$ cat src/rtl/debug_cmd_encoder_pkg.sv
// rtl/debug_cmd_encoder_pkg.sv - debug command encodings, CSR/opcode constants, sequence helpers
package debug_cmd_encoder_pkg;

  typedef enum logic [2:0] {
    CMD_REG_RD = 3'd0,
    CMD_REG_WR = 3'd1,
    CMD_CSR_RD = 3'd2,
    CMD_CSR_WR = 3'd3,
    CMD_MEM_RD = 3'd4
  } dbg_cmd_t;

  typedef enum logic [1:0] {
    IDLE  = 2'd0,
    ISSUE = 2'd1,
    WAIT  = 2'd2,
    RESP  = 2'd3
  } enc_state_t;

  localparam logic [6:0]  OP_SYSTEM     = 7'b1110011;
  localparam logic [6:0]  OP_LOAD       = 7'b0000011;
  localparam logic [11:0] CSR_DSCRATCH0 = 12'h7B2;
  localparam logic [11:0] CSR_DSCRATCH1 = 12'h7B3;
  localparam logic [2:0]  FUNCT3_CSRRW  = 3'b001;
  localparam logic [2:0]  FUNCT3_CSRRS  = 3'b010;
  localparam logic [2:0]  FUNCT3_LW     = 3'b010;

  function automatic logic cmd_is_defined(input dbg_cmd_t op);
    return (op == CMD_REG_RD) || (op == CMD_REG_WR) || (op == CMD_CSR_RD) ||
           (op == CMD_CSR_WR) || (op == CMD_MEM_RD);
  endfunction

  // Register accesses are a single instruction; everything else is save/op/move/restore.
  function automatic logic [1:0] cmd_last_step(input dbg_cmd_t op);
    return ((op == CMD_REG_RD) || (op == CMD_REG_WR)) ? 2'd0 : 2'd3;
  endfunction

endpackage

$ cat src/rtl/debug_cmd_encoder_builder.sv
// rtl/debug_cmd_encoder_builder.sv - combinational I-type instruction word builder for debug sequences
module dbg_inst_builder
  import debug_cmd_encoder_pkg::*;
(
  input  dbg_cmd_t    op,
  input  logic [1:0]  step,
  input  logic [4:0]  regno,
  input  logic [11:0] csr,
  input  logic [4:0]  scratch,
  output logic [31:0] instr
);

  logic [11:0] imm;
  logic [4:0]  rs1;
  logic [2:0]  funct3;
  logic [4:0]  rd;
  logic [6:0]  opcode;

  always_comb begin
    imm    = 12'h000;
    rs1    = 5'd0;
    funct3 = 3'b000;
    rd     = 5'd0;
    opcode = 7'd0;
    case (op)
      CMD_REG_RD: begin
        opcode = OP_SYSTEM; funct3 = FUNCT3_CSRRW; imm = CSR_DSCRATCH0; rs1 = regno;
      end
      CMD_REG_WR: begin
        opcode = OP_SYSTEM; funct3 = FUNCT3_CSRRS; imm = CSR_DSCRATCH0; rd = regno;
      end
      CMD_CSR_RD, CMD_CSR_WR, CMD_MEM_RD: begin
        opcode = OP_SYSTEM;
        case (step)
          // Steps 0 and 3 swap the scratch GPR with data1 (save, then restore).
          2'd0, 2'd3: begin
            funct3 = FUNCT3_CSRRW; imm = CSR_DSCRATCH1; rs1 = scratch; rd = scratch;
          end
          2'd1: begin
            if (op == CMD_MEM_RD) begin
              opcode = OP_LOAD; funct3 = FUNCT3_LW; imm = 12'h000; rs1 = scratch; rd = scratch;
            end else if (op == CMD_CSR_RD) begin
              funct3 = FUNCT3_CSRRS; imm = csr; rd = scratch;
            end else begin
              funct3 = FUNCT3_CSRRS; imm = CSR_DSCRATCH0; rd = scratch;
            end
          end
          default: begin
            funct3 = FUNCT3_CSRRW; rs1 = scratch;
            imm = (op == CMD_CSR_WR) ? csr : CSR_DSCRATCH0;
          end
        endcase
      end
      default: opcode = 7'd0;
    endcase
  end

  assign instr = {imm, rs1, funct3, rd, opcode};

endmodule

$ cat src/rtl/debug_cmd_encoder.sv
// rtl/debug_cmd_encoder.sv - debug command sequencer injecting encoded RV32I/Zicsr words into the core
module debug_cmd_encoder
  import debug_cmd_encoder_pkg::*;
#(
  parameter int SCRATCH_REG = 8
) (
  input  logic        clk,
  input  logic        rst,
  input  logic        cmd_valid,
  output logic        cmd_ready,
  input  dbg_cmd_t    cmd_op,
  input  logic [4:0]  cmd_regno,
  input  logic [11:0] cmd_csr,
  input  logic [31:0] cmd_addr,
  input  logic [31:0] cmd_data,
  output logic        inj_valid,
  input  logic        inj_ready,
  output logic [31:0] inj_instr,
  input  logic        inj_retire,
  input  logic        inj_exc,
  input  logic        csr_we,
  input  logic        csr_sel,
  input  logic [31:0] csr_wdata,
  output logic [31:0] data0_q,
  output logic [31:0] data1_q,
  output logic        rsp_valid,
  input  logic        rsp_ready,
  output logic [31:0] rsp_data,
  output logic        rsp_err
);

  localparam logic [4:0] SCRATCH = 5'(SCRATCH_REG);

  enc_state_t  state_q, state_d;
  logic [1:0]  step_q, step_d;
  logic        err_q, err_d;
  dbg_cmd_t    op_q;
  logic [4:0]  regno_q;
  logic [11:0] csr_q;
  logic [31:0] data0_d, data1_d;
  logic        inj_valid_d, rsp_valid_d;
  logic        accept, bad_cmd;
  dbg_cmd_t    bld_op;
  logic [4:0]  bld_regno;
  logic [11:0] bld_csr;
  logic [31:0] bld_instr;

  assign cmd_ready = (state_q == IDLE) && !rst;
  assign accept    = cmd_valid && cmd_ready;
  assign bad_cmd   = !cmd_is_defined(cmd_op) || (cmd_csr == CSR_DSCRATCH0) ||
                     (cmd_csr == CSR_DSCRATCH1);

  // The first word must be ready the cycle after accept, so build from the live command then.
  assign bld_op    = accept ? cmd_op    : op_q;
  assign bld_regno = accept ? cmd_regno : regno_q;
  assign bld_csr   = accept ? cmd_csr   : csr_q;

  dbg_inst_builder u_builder (
    .op      (bld_op),
    .step    (step_d),
    .regno   (bld_regno),
    .csr     (bld_csr),
    .scratch (SCRATCH),
    .instr   (bld_instr)
  );

  always_comb begin
    state_d     = state_q;
    step_d      = step_q;
    err_d       = err_q;
    inj_valid_d = inj_valid;
    rsp_valid_d = rsp_valid;
    case (state_q)
      IDLE: begin
        if (accept) begin
          step_d = 2'd0;
          if (bad_cmd) begin
            err_d = 1'b1; state_d = RESP; rsp_valid_d = 1'b1;
          end else begin
            state_d = ISSUE; inj_valid_d = 1'b1;
          end
        end
      end
      ISSUE: begin
        if (inj_ready) begin
          state_d = WAIT; inj_valid_d = 1'b0;
        end
      end
      WAIT: begin
        if (inj_exc) begin
          err_d = 1'b1;
          // A trap before the save needs no restore; a trapping restore cannot be retried.
          if ((step_q == 2'd0) || (step_q == 2'd3)) begin
            state_d = RESP; rsp_valid_d = 1'b1;
          end else begin
            step_d = 2'd3; state_d = ISSUE; inj_valid_d = 1'b1;
          end
        end else if (inj_retire) begin
          if (step_q == cmd_last_step(op_q)) begin
            state_d = RESP; rsp_valid_d = 1'b1;
          end else begin
            step_d = step_q + 2'd1; state_d = ISSUE; inj_valid_d = 1'b1;
          end
        end
      end
      RESP: begin
        if (rsp_ready) begin
          state_d = IDLE; rsp_valid_d = 1'b0; err_d = 1'b0;
        end
      end
      default: state_d = IDLE;
    endcase
  end

  // Core writes apply except to a register the command is loading this cycle.
  always_comb begin
    data0_d = data0_q;
    data1_d = data1_q;
    if (csr_we && !csr_sel) data0_d = csr_wdata;
    if (csr_we && csr_sel)  data1_d = csr_wdata;
    if (accept) begin
      data0_d = cmd_data;
      if (cmd_op == CMD_MEM_RD) data1_d = cmd_addr;
    end
  end

  always_ff @(posedge clk) begin
    if (rst) begin
      state_q   <= IDLE;
      step_q    <= 2'd0;
      err_q     <= 1'b0;
      op_q      <= CMD_REG_RD;
      regno_q   <= 5'd0;
      csr_q     <= 12'h000;
      data0_q   <= 32'd0;
      data1_q   <= 32'd0;
      inj_valid <= 1'b0;
      inj_instr <= 32'd0;
      rsp_valid <= 1'b0;
      rsp_data  <= 32'd0;
      rsp_err   <= 1'b0;
    end else begin
      state_q   <= state_d;
      step_q    <= step_d;
      err_q     <= err_d;
      data0_q   <= data0_d;
      data1_q   <= data1_d;
      inj_valid <= inj_valid_d;
      rsp_valid <= rsp_valid_d;
      rsp_err   <= (state_d == RESP) && err_d;
      if (accept) begin
        op_q    <= cmd_op;
        regno_q <= cmd_regno;
        csr_q   <= cmd_csr;
      end
      if (state_d == ISSUE) inj_instr <= bld_instr;
      if (state_d == RESP)  rsp_data  <= data0_d;
    end
  end

endmodule

$ cat config.mk
export PLATFORM = asap7
export DESIGN_NAME = debug_cmd_encoder
export DESIGN_NICKNAME = d
export VERILOG_FILES = /design/src/rtl/debug_cmd_encoder_pkg.sv /design/src/rtl/debug_cmd_encoder_builder.sv /design/src/rtl/debug_cmd_encoder.sv
export SDC_FILE = /design/constraint.sdc
export NUM_CORES = 1
export LEC_CHECK = 0
export ABC_CLOCK_PERIOD_IN_PS = 570
export BUFFER_PORTS_ARGS = -buffer_cell BUFx2_ASAP7_75t_R
export CORE_MARGIN = 1
export CORE_UTILIZATION = 45
export CORNER = BC
export CTS_BUF_LIST = BUFx8_ASAP7_75t_R
export DETAILED_ROUTE_END_ITERATION = 10
export HOLD_SLACK_MARGIN = 3.0
export MAX_ROUTING_LAYER = M5
export PLACE_DENSITY = 0.7
export RECOVER_POWER = 50
export SKIP_CTS_REPAIR_TIMING = 1
export SLEW_MARGIN = 30
export SYNTH_ARGS = -nofsm -noshare
export SYNTH_HDL_FRONTEND = slang
export SYNTH_SLANG_ARGS = --single-unit
$ cat constraint.sdc
# times in ps, capacitances in fF
create_clock -name clk -period 570 [get_ports clk]
set_input_delay 57 -clock clk [delete_from_list [all_inputs] [get_ports clk]]
set_output_delay 57 -clock clk [all_outputs]
set_load 2 [all_outputs]
==> results of run 1 <==
==> path summary, 6_finish.rpt <==
kind / to / startpoint / cells after the start / slack [ps]
worst max register to register: rsp_data[15] / state_q[1] / 9 / 167
worst max-delay path: rsp_data[15] / state_q[1] / 9 / 167
worst min-delay path: data1_q[11] / cmd_addr[11] / 2 / 26
worst min register to register: rsp_valid / rsp_valid / 1 / 42
==> state kept, by name, indices dropped and copies added (netlist names) <==
register and flops:
csr_q 12, data1_q 32, step_q 2, state_q 2, op_q 3, inj_instr 26
inj_valid 1, rsp_err 1, rsp_valid 1, err_q 1, rsp_data 32, data0_q 32
regno_q 5
==> critical path, cell delays in order (launching register included) <==
cell and delay, ps:
DFFHQNx1 63, NAND2x1 16, OR3x1 99, OR4x1 56, AND3x1 20, OR2x2 33
BUFx16f 26, BUFx16f 21, NAND2x1 13, OA211x2 20
==> logic make-up after synthesis <==
| family | Yosys count | synth area share [%] |
|---|---|---|
| XOR/XNOR | 1 | 0.143 |
| buffers and inverters | 237 | 11.9 |
| AO/OA/AOI/OAI | 266 | 26.4 |
| flip-flops | 150 | 39.0 |
| AND/OR/NAND/NOR | 280 | 22.5 |
| other | 1 | 0.0390 |
==> through the flow <==
stage	instances	hold slack, ps	utilization (%)	instance area [um^2]
3_3_place_gp	1223	41.8	51.9	128
4_1_cts	1255	25.0	53.8	132
5_1_grt	1261	23.0	54.6	134
3_5_place_dp	1223	42.0	51.9	128
2_1_floorplan	937	39.0	-	112
6_report	1261	26.5	54.6	134
==> per-layer routing <==
layer	global-route usage, %	up-vias	wire length (um)
M1	-	3478	-
M2	22.9	4482	1060
M3	18.0	576	1170
M4	4.34	161	282
M5	3.96	0	154
M6	-	0	0
M7	-	-	0
==> final cells by class <==
type                       count  share of cell area [%]
clock buffer                  17                    2.22
clock inverter                15                    1.28
inverter                     151                    4.92
multi-input combinational    547                    41.0
sequential                   150                    32.6
tap                          116                    2.52
tie                            3                  0.0978
timing repair buffer         262                    15.4
==> power by group through the flow <==
stage	Clock [mW]	Sequential [mW]	Combinational, mW
2_1_floorplan	0	0.500	0.262
3_3_place_gp	0	0.504	0.334
3_5_place_dp	0	0.504	0.335
4_1_cts	0.324	0.492	0.337
5_1_grt	0.337	0.493	0.355
6_report	0.321	0.491	0.340
==> cell usage in the layout (no fill, tap or decap), types with 3 or more instances in the layout <==
master    count
OR4x1         4
AO221x1      35
INVx4         3
OA211x2      85
AND2x2       52
DFFHQNx1    150
OA21x2       47
OR3x1         7
BUFx2       253
NOR2x1       88
OR2x2         7
AOI211x1      5
AND3x1       16
AND4x1        9
AO32x1        7
BUFx8        17
OAI21x1       4
AO21x1       74
OR5x1         3
BUFx16f       5
INVx5         3
AOI21x1       8
NAND2x1      86
TIELOx1       3
INVx1       153
INVx3         3
==> results_dict.tcl, run 1 <==
set metrics [dict create \
    p_seq_share_pct 42.6 \
    cts_tree "done" \
    ios 257 \
    power.switching_mw 0.366 \
    period_needed_ps 403 \
    ir_worst_vdd_v 0.00227 \
    relSlewSlack_pct 10.1 \
    area_growth_pct 19.8 \
    setup_violations 0 \
    status "completed" \
    arrival_ps 441 \
    swShare_pct 31.7 \
    worstMarginPinSlew_ps 288 \
    drc 0 \
    drive_gt1_share_pct 42.8 \
    dp_hpwl_mm 1.89 \
    timing.setup.critical_path_class "reg -> reg" \
    netlist_area_um2 112 \
    yosysWarnings 1 \
    avgViaCountPerCell 6.90 \
    slew_violations 0 \
    htreeDepth 4 \
    clock_skew_ps 3.30 \
    grt_pass1_vias 7953 \
    synth_flop_cell "DFFHQNx1" \
    synth_area_leaders "DFFHQNx1, OA211x2, NOR2x1, NAND2x1, INVx1" \
    die_w_um 17.8 \
    portBuffers 253 \
    leakage_nw 81.5 \
    hold_class "in -> reg" \
    worstPathMaxFanout 38 \
    synth_cells 935 \
    routedWlPerCell_um 2.12 \
    grt-ovfl-total 0 \
    ant_nets 0 \
    first_iter_violations 204 \
    avgSynthCellArea_um2 0.120 \
    critPathCaptureType "flop" \
    rsz0062_at_grt "no" \
    drv_cap 0 \
    grt_pass1_wl_mm 4.07 \
    fmax_ghz 2.48 \
    gp_congestion 0.598 \
    yosys.area.top_type_share_pct 39.0 \
    synth_common_cells "INVx1, DFFHQNx1, NOR2x1, NAND2x1, OA211x2" \
    synth_top_area_cell "DFFHQNx1" \
    initial_core_util_pct 45.5 \
    grt_usage_pct 13.0 \
    diodes 0 \
    yosysUniqueCellTypes 31 \
    clkLatencyLatePin_ps 49 \
    clock-root-buffer "BUFx8" \
    drt-total-wl_mm 2.68 \
    pre_cts_ws_ps 158 \
    fillerInstances 1343 \
    nets 1257 \
    fp.dieH_um 17.8 \
    via_count 8697 \
    crit_path_start_kind "flop" \
    cts_sinks 150 \
    yosysSeqAreaShare_pct 39.0 \
    postSynth.asyncResetShare_pct 0 \
    combPwrFrac_pct 29.5 \
    multi_input_area_um2 55.1 \
    worst_slack_ps 167 \
    cts_buffer_depth 2 \
    grt_start_max_net_pins 135 \
    fin_tns_setup_ps 0 \
    power_mw 1.15 \
    synth.most_common_cell "INVx1" \
    pwr-share-clk_pct 27.8 \
    register_area_um2 43.7 \
    power.density_mw_per_mm2 8590 \
    p_int_mw 0.787 \
    cts_inserted_buffers 17 \
    critPathRequiredTime_ps 609 \
    core_um2 246 \
    dieArea_um2 316 \
    min_period_over_period_pct 70.6 \
    ys_ff_latch 150 \
    rows 58 \
    first_pass_iters 4 \
    hold_viol 0 \
    clkTransAtPathRegs_ps 16 \
]
No activity file was read; power rests on OpenSTA's default activity.
==> run 2: changes to the inputs <==
ABC_AREA = 1   (was not set)
ABC_CLOCK_PERIOD_IN_PS = 340   (was 570)
PLACE_DENSITY = 0.71   (was 0.7)
clock period = 340 ps   (was 570 ps; I/O delays follow)
==> run 2 against run 1 <==
Against the previous run:
- wire length rose by 3.8%
- total power rose by 69%
- maximum frequency rose by 28%
- clock power rose by 77%
- non-clock buffer count rose by 33
- synthesized cell count rose by 7.3%
- critical path depth rose by 2
- clock-buffer cell count rose by 1
- global-route usage fell by 0.49 points
- area after synthesis rose by 8.9%
- critical endpoint is now rsp_data[22]
- largest cell class unchanged
==> results_dict.tcl, run 2 <==
set metrics [dict create \
    status "completed" \
    ios 257 \
    nets 1380 \
    r2r_setup_slack_ps 25 \
    min_from "cmd_addr[5]" \
    whs_ps 5.61 \
    fmax_ghz 3.18 \
    synth_flop_cell "DFFHQNx1" \
    hold_viol 0 \
    clkTransAtPathRegs_ps 14 \
    initial_core_util_pct 45.9 \
    reg_top3 "data0_q x32, data1_q x32, rsp_data x32" \
    crit_start "state_q[1]" \
    diodes 0 \
    rows 60 \
    postSynth.asyncResetShare_pct 0 \
    worstPathCellList "NAND2x2, NOR2x2, NAND2x2, INVx2, AOI21x1, AND2x4, INVx2, NAND2x2, BUFx3, OAI21x1, NOR2x2" \
    synth.most_common_cell "INVx1" \
    grt_pass1_wl_mm 4.23 \
    synthAdderAreaFrac_pct 0 \
    first_iter_violations 118 \
    drt-total-wl_mm 2.78 \
    crit_path_start_kind "flop" \
    max_stage_delay_ps 59 \
    timing.rr.start "state_q[1]" \
    setup.worst_path.end "rsp_data[22]" \
    yosysWarnings 1 \
    relSlewSlack_pct 65.6 \
    layout_commonest_cell "BUFx2" \
    synth_xor_xnor_area_share_pct 0 \
    cp_num_buf_inv 3 \
    worstMarginPinSlew_ps 110 \
    leakage_nw 93.2 \
    worst-path-stages 11 \
    clock_skew_ps 3.62 \
    rsz0062_at_grt "no" \
    gp_congestion 0.590 \
    dieArea_um2 341 \
    cts_sinks 150 \
    htreeDepth 4 \
    cts_inserted_buffers 17 \
    drc 0 \
    timing.critical_path.mode_cell "NAND2x2" \
    fin_tns_setup_ps 0 \
    drive_gt1_share_pct 44.2 \
    grt-ovfl-total 0 \
    die_w_um 18.5 \
    avgViaCountPerCell 6.50 \
    place_area_um2 140 \
    drv_cap 0 \
    synth_area_leaders "DFFHQNx1, NAND2x1, OA211x2, INVx1, OAI21x1" \
    synth_cells 1003 \
    min_path_cells 2 \
    cp_slowest_cell "DFFHQNx1" \
    hold_class "in -> reg" \
    synth_common_cells "INVx1, DFFHQNx1, NAND2x1, OA211x2, AO21x1" \
    via_count 9019 \
    cts_buffer_depth 2 \
    cts_tree "done" \
    final_core_util_pct 55.3 \
    fp.dieH_um 18.5 \
    fillerInstances 1478 \
    routedWlPerCell_um 2.00 \
    dp_hpwl_mm 2.17 \
    period_needed_ps 315 \
    portBuffers 253 \
    setup_violations 0 \
    core_um2 266 \
    area_growth_pct 20.6 \
    crit_family "simple AND/OR/NAND/NOR gates" \
    yosys.area_share.simple_pct 28.8 \
    final_cell_area_um2 147 \
    yosysSeqAreaShare_pct 35.9 \
    avgSynthCellArea_um2 0.122 \
    synth_top_area_cell "DFFHQNx1" \
    yosysUniqueCellTypes 33 \
    final_cell_mix "BUFx2, INVx1, DFFHQNx1" \
    grt_start_max_net_pins 48 \
    synth_comb_area_leader "simple AND/OR/NAND/NOR gates" \
    first_pass_iters 2 \
    clkLatencyLatePin_ps 49 \
    worstPathMaxFanout 23 \
    ant_nets 0 \
    rr_worst_depth 11 \
    clock-root-buffer "BUFx8" \
    netlist_area_um2 122 \
    multi_input_area_um2 64.6 \
    slew_violations 0 \
    critPathCaptureType "flop" \
    grt_pass1_vias 8499 \
    yosys.area.top_type_share_pct 35.9 \
    timing.setup.critical_path_class "reg -> reg" \
    ir_worst_vdd_v 0.00676 \
    grt_usage_pct 12.5 \
    register_area_um2 43.7 \
    arrival_ps 353 \
    synth_compound_area_share_pct 24.1 \
    min_period_over_period_pct 92.6 \
    power.density_mw_per_mm2 13300 \
    critPathRequiredTime_ps 378 \
    ys_ff_latch 150 \
    timing.rr.end "rsp_data[22]" \
]
==> run 2: cell count changes in the layout (fill, tap and decap cells not counted), sizes merged, moves of 11 or more <==
cell,before,now
NAND2,87,155
OAI21,4,61
AO221,35,0
BUF,279,313
AND2,52,80
INV,164,187
AOI21,8,29
OA211,85,66
AND3,16,4
AO21,74,63
OA21,47,36
==> run 2: area by class of cell <==
| class | instances | area share, % |
|---|---|---|
| multi-input cells | 612 | 43.9 |
| flip-flops and latches | 150 | 29.7 |
| repair buffers | 295 | 15.0 |
| inverters | 176 | 5.37 |
| well taps | 120 | 2.38 |
| clock buffers | 18 | 2.14 |
| clock inverters | 14 | 1.40 |
| tie cells | 3 | 0.0892 |
==> run 2: cells by family after synthesis <==
| logic type | after synthesis |
|---|---|
| other | 1 |
| AO/OA/AOI/OAI | 268 |
| buffers and inverters | 241 |
| flip-flops | 150 |
| AND/OR/NAND/NOR | 343 |
==> run 2: stage by stage <==
stage,cells,worst slack [ps],power (mW)
floorplan,1005,116,1.28
global placement,1329,19.1,1.40
detailed placement,1329,14.5,1.40
CTS,1361,16.4,1.96
global route,1388,7.24,2.01
finish,1388,25.3,1.95
==> run 2: how the worst min path moves through the flow <==
| stage | end | slack, ps |
|---|---|---|
| after floorplan | inj_instr[11] | 33 |
| after global placement | inj_instr[9] | 34 |
| after detailed placement | inj_instr[8] | 34 |
| after CTS | data1_q[9] | 3 |
| after global routing | data1_q[3] | 3 |
| final | data1_q[5] | 6 |
==> run 2: where the power goes <==
group / switching (mW) / internal [mW]
logic: 0.315 / 0.275
clock network: 0.298 / 0.270
registers: 0.0367 / 0.758
total: 0.650 / 1.30
==> run 2: layer usage <==
metal	GRT usage (%)	up-vias	wire length, um
M1	-	3649	-
M2	22.1	4737	1090
M3	18.4	484	1270
M4	2.90	149	244
M5	3.68	0	168
M6	-	0	0
M7	-	-	0
==> run 3: changes to the inputs <==
CELL_PAD_IN_SITES_DETAIL_PLACEMENT = 1   (was not set)
CELL_PAD_IN_SITES_GLOBAL_PLACEMENT = 2   (was not set)
CORE_UTILIZATION = 31   (was 45)
PLACE_DENSITY = 0.78   (was 0.71)
==> run 3 against run 2 <==
Against the previous run:
- sequential share of layout area decreased by 0.070 points
- hold slack improved by 0.90 ps
- worst setup slack improved by 22 ps
- critical path depth down 1
- sequential power barely moved
- clock-buffer cell count rose by 1
- final cell count rose by 2.1%
- design area increased by 0.24%
- combinational power up 0.7%
- flip-flop and latch count is the same
- maximum frequency increased by 7.4%
- critical endpoint is now inj_instr[11]
==> results_dict.tcl, run 3 (synthesis gave the netlist of run 2 again) <==
set metrics [dict create \
    status "completed" \
    crit_family "simple AND/OR/NAND/NOR gates" \
    rsz0062_at_grt "no" \
    clock_skew_ps 4.69 \
    grt_pass1_wl_mm 4.86 \
    grt_usage_pct 10.6 \
    slew_violations 0 \
    avgViaCountPerCell 6.37 \
    cts_sinks 150 \
    combPwrFrac_pct 30.4 \
    pre_cts_ws_ps 58.2 \
    arrival_ps 339 \
    grt_start_max_net_pins 105 \
    hold_viol 0 \
    fp.dieH_um 21.8 \
    drt-total-wl_mm 3.19 \
    hold_class "in -> reg" \
    cts_tree "done" \
    final_cell_mix "BUFx2, INVx1, DFFHQNx1" \
    worstMarginPinSlew_ps 212 \
    worstPathMaxFanout 47 \
    clock-root-buffer "BUFx8" \
    final_cell_area_um2 148 \
    reg_top3 "data0_q x32, data1_q x32, rsp_data x32" \
    drv_cap 0 \
    core_um2 390 \
    critPathCaptureType "flop" \
    drc 0 \
    rows 73 \
    min_period_over_period_pct 86.2 \
    leakage_nw 92.8 \
    initial_core_util_pct 31.3 \
    routedWlPerCell_um 2.25 \
    grt-ovfl-total 0 \
    power.switching_mw 0.645 \
    clkLatencyLatePin_ps 51 \
    dp_hpwl_mm 2.47 \
    pwr-share-clk_pct 29.0 \
    dieArea_um2 477 \
    ir_worst_vdd_v 0.00370 \
    first_pass_iters 4 \
    htreeDepth 4 \
    cp_slowest_cell "DFFHQNx1" \
    via_count 9028 \
    p_int_mw 1.31 \
    worst_slack_ps 46.9 \
    power_mw 1.96 \
    period_needed_ps 293 \
    place_area_um2 141 \
    relSlewSlack_pct 33.8 \
    ant_nets 0 \
    portBuffers 253 \
    ios 257 \
    fin_tns_setup_ps 0 \
    cp_num_buf_inv 3 \
    fillerInstances 2451 \
    drive_gt1_share_pct 44.2 \
    diodes 0 \
    nets 1383 \
    gp_congestion 0.583 \
    setup_violations 0 \
    grt_pass1_vias 8862 \
    cts_inserted_buffers 17 \
    timing.setup.critical_path_class "reg -> reg" \
    critPathRequiredTime_ps 385 \
    area_growth_pct 20.9 \
    power.density_mw_per_mm2 13300 \
    p_seq_share_pct 40.7 \
    worstPathCellList "NAND2x2, NOR2x1, NAND2x2, INVx1, BUFx3, NAND2x1, AO21x1, INVx1, NAND2x1, OAI22x1" \
    crit_path_start_kind "flop" \
    fmax_ghz 3.41 \
    max_stage_delay_ps 62 \
    clkTransAtPathRegs_ps 14 \
    cts_buffer_depth 2 \
    layout_commonest_cell "BUFx2" \
    die_w_um 21.8 \
    swShare_pct 33.0 \
    first_iter_violations 145 \
]
[run 3: cell types whose count changed in the layout (fill, tap and decap cells not counted), sizes merged]
cell,previous run,this run
BUF,313,318
CKINVDC,3,1
NAND2,155,154
INV,187,188
[run 3: worst min-delay path, stage by stage]
cell	delay, ps
BUFx2	11
AND2x2	15
AOI211x1	7
[run 3: area by class of cell]
cell class                 count  area, um^2  share of cell area [%]
clock buffer                  19        3.32                    2.25
clock inverter                13        1.40                   0.949
inverter                     176        7.87                    5.34
multi-input combinational    611        64.5                    43.7
sequential                   150        43.7                    29.6
tap                          146        4.26                    2.89
tie                            3       0.131                  0.0889
timing repair buffer         299        22.3                    15.1
[run 3: power by group through the flow]
| stage | Sequential (mW) | Clock (mW) | Combinational [mW] |
|---|---|---|---|
| 6_report | 0.796 | 0.567 | 0.594 |
| 5_1_grt | 0.799 | 0.602 | 0.624 |
| 4_1_cts | 0.797 | 0.578 | 0.592 |
| 3_5_place_dp | 0.818 | 0 | 0.591 |
| 3_3_place_gp | 0.818 | 0 | 0.588 |
| 2_1_floorplan | 0.811 | 0 | 0.466 |
[run 3: path summary, 6_finish.rpt]
kind,start,to,slack [ps],cells past startpoint
min,rsp_ready,rsp_valid,7,3
min reg2reg,inj_instr[15],inj_instr[15],35,1
max reg2reg,state_q[0],inj_instr[11],47,10
max,state_q[0],inj_instr[11],47,10
[run 3: per-layer routing]
| metal | routed length (um) | track usage [%] |
|---|---|---|
| M5 | 186 | 3.28 |
| M7 | 0 | - |
| M6 | 0 | - |
| M4 | 199 | 2.82 |
| M2 | 1380 | 18.9 |
| M3 | 1420 | 15.0 |
[run 3: through the flow]
stage | cells | utilization [%] | hold WS (ps)
3_3_place_gp | 1352 | 36.1 | 34.6
5_1_grt | 1417 | 37.9 | 3.79
4_1_cts | 1384 | 37.3 | -0.609
3_5_place_dp | 1352 | 36.1 | 34.9
6_report | 1417 | 37.9 | 6.51
2_1_floorplan | 1005 | - | 33.4
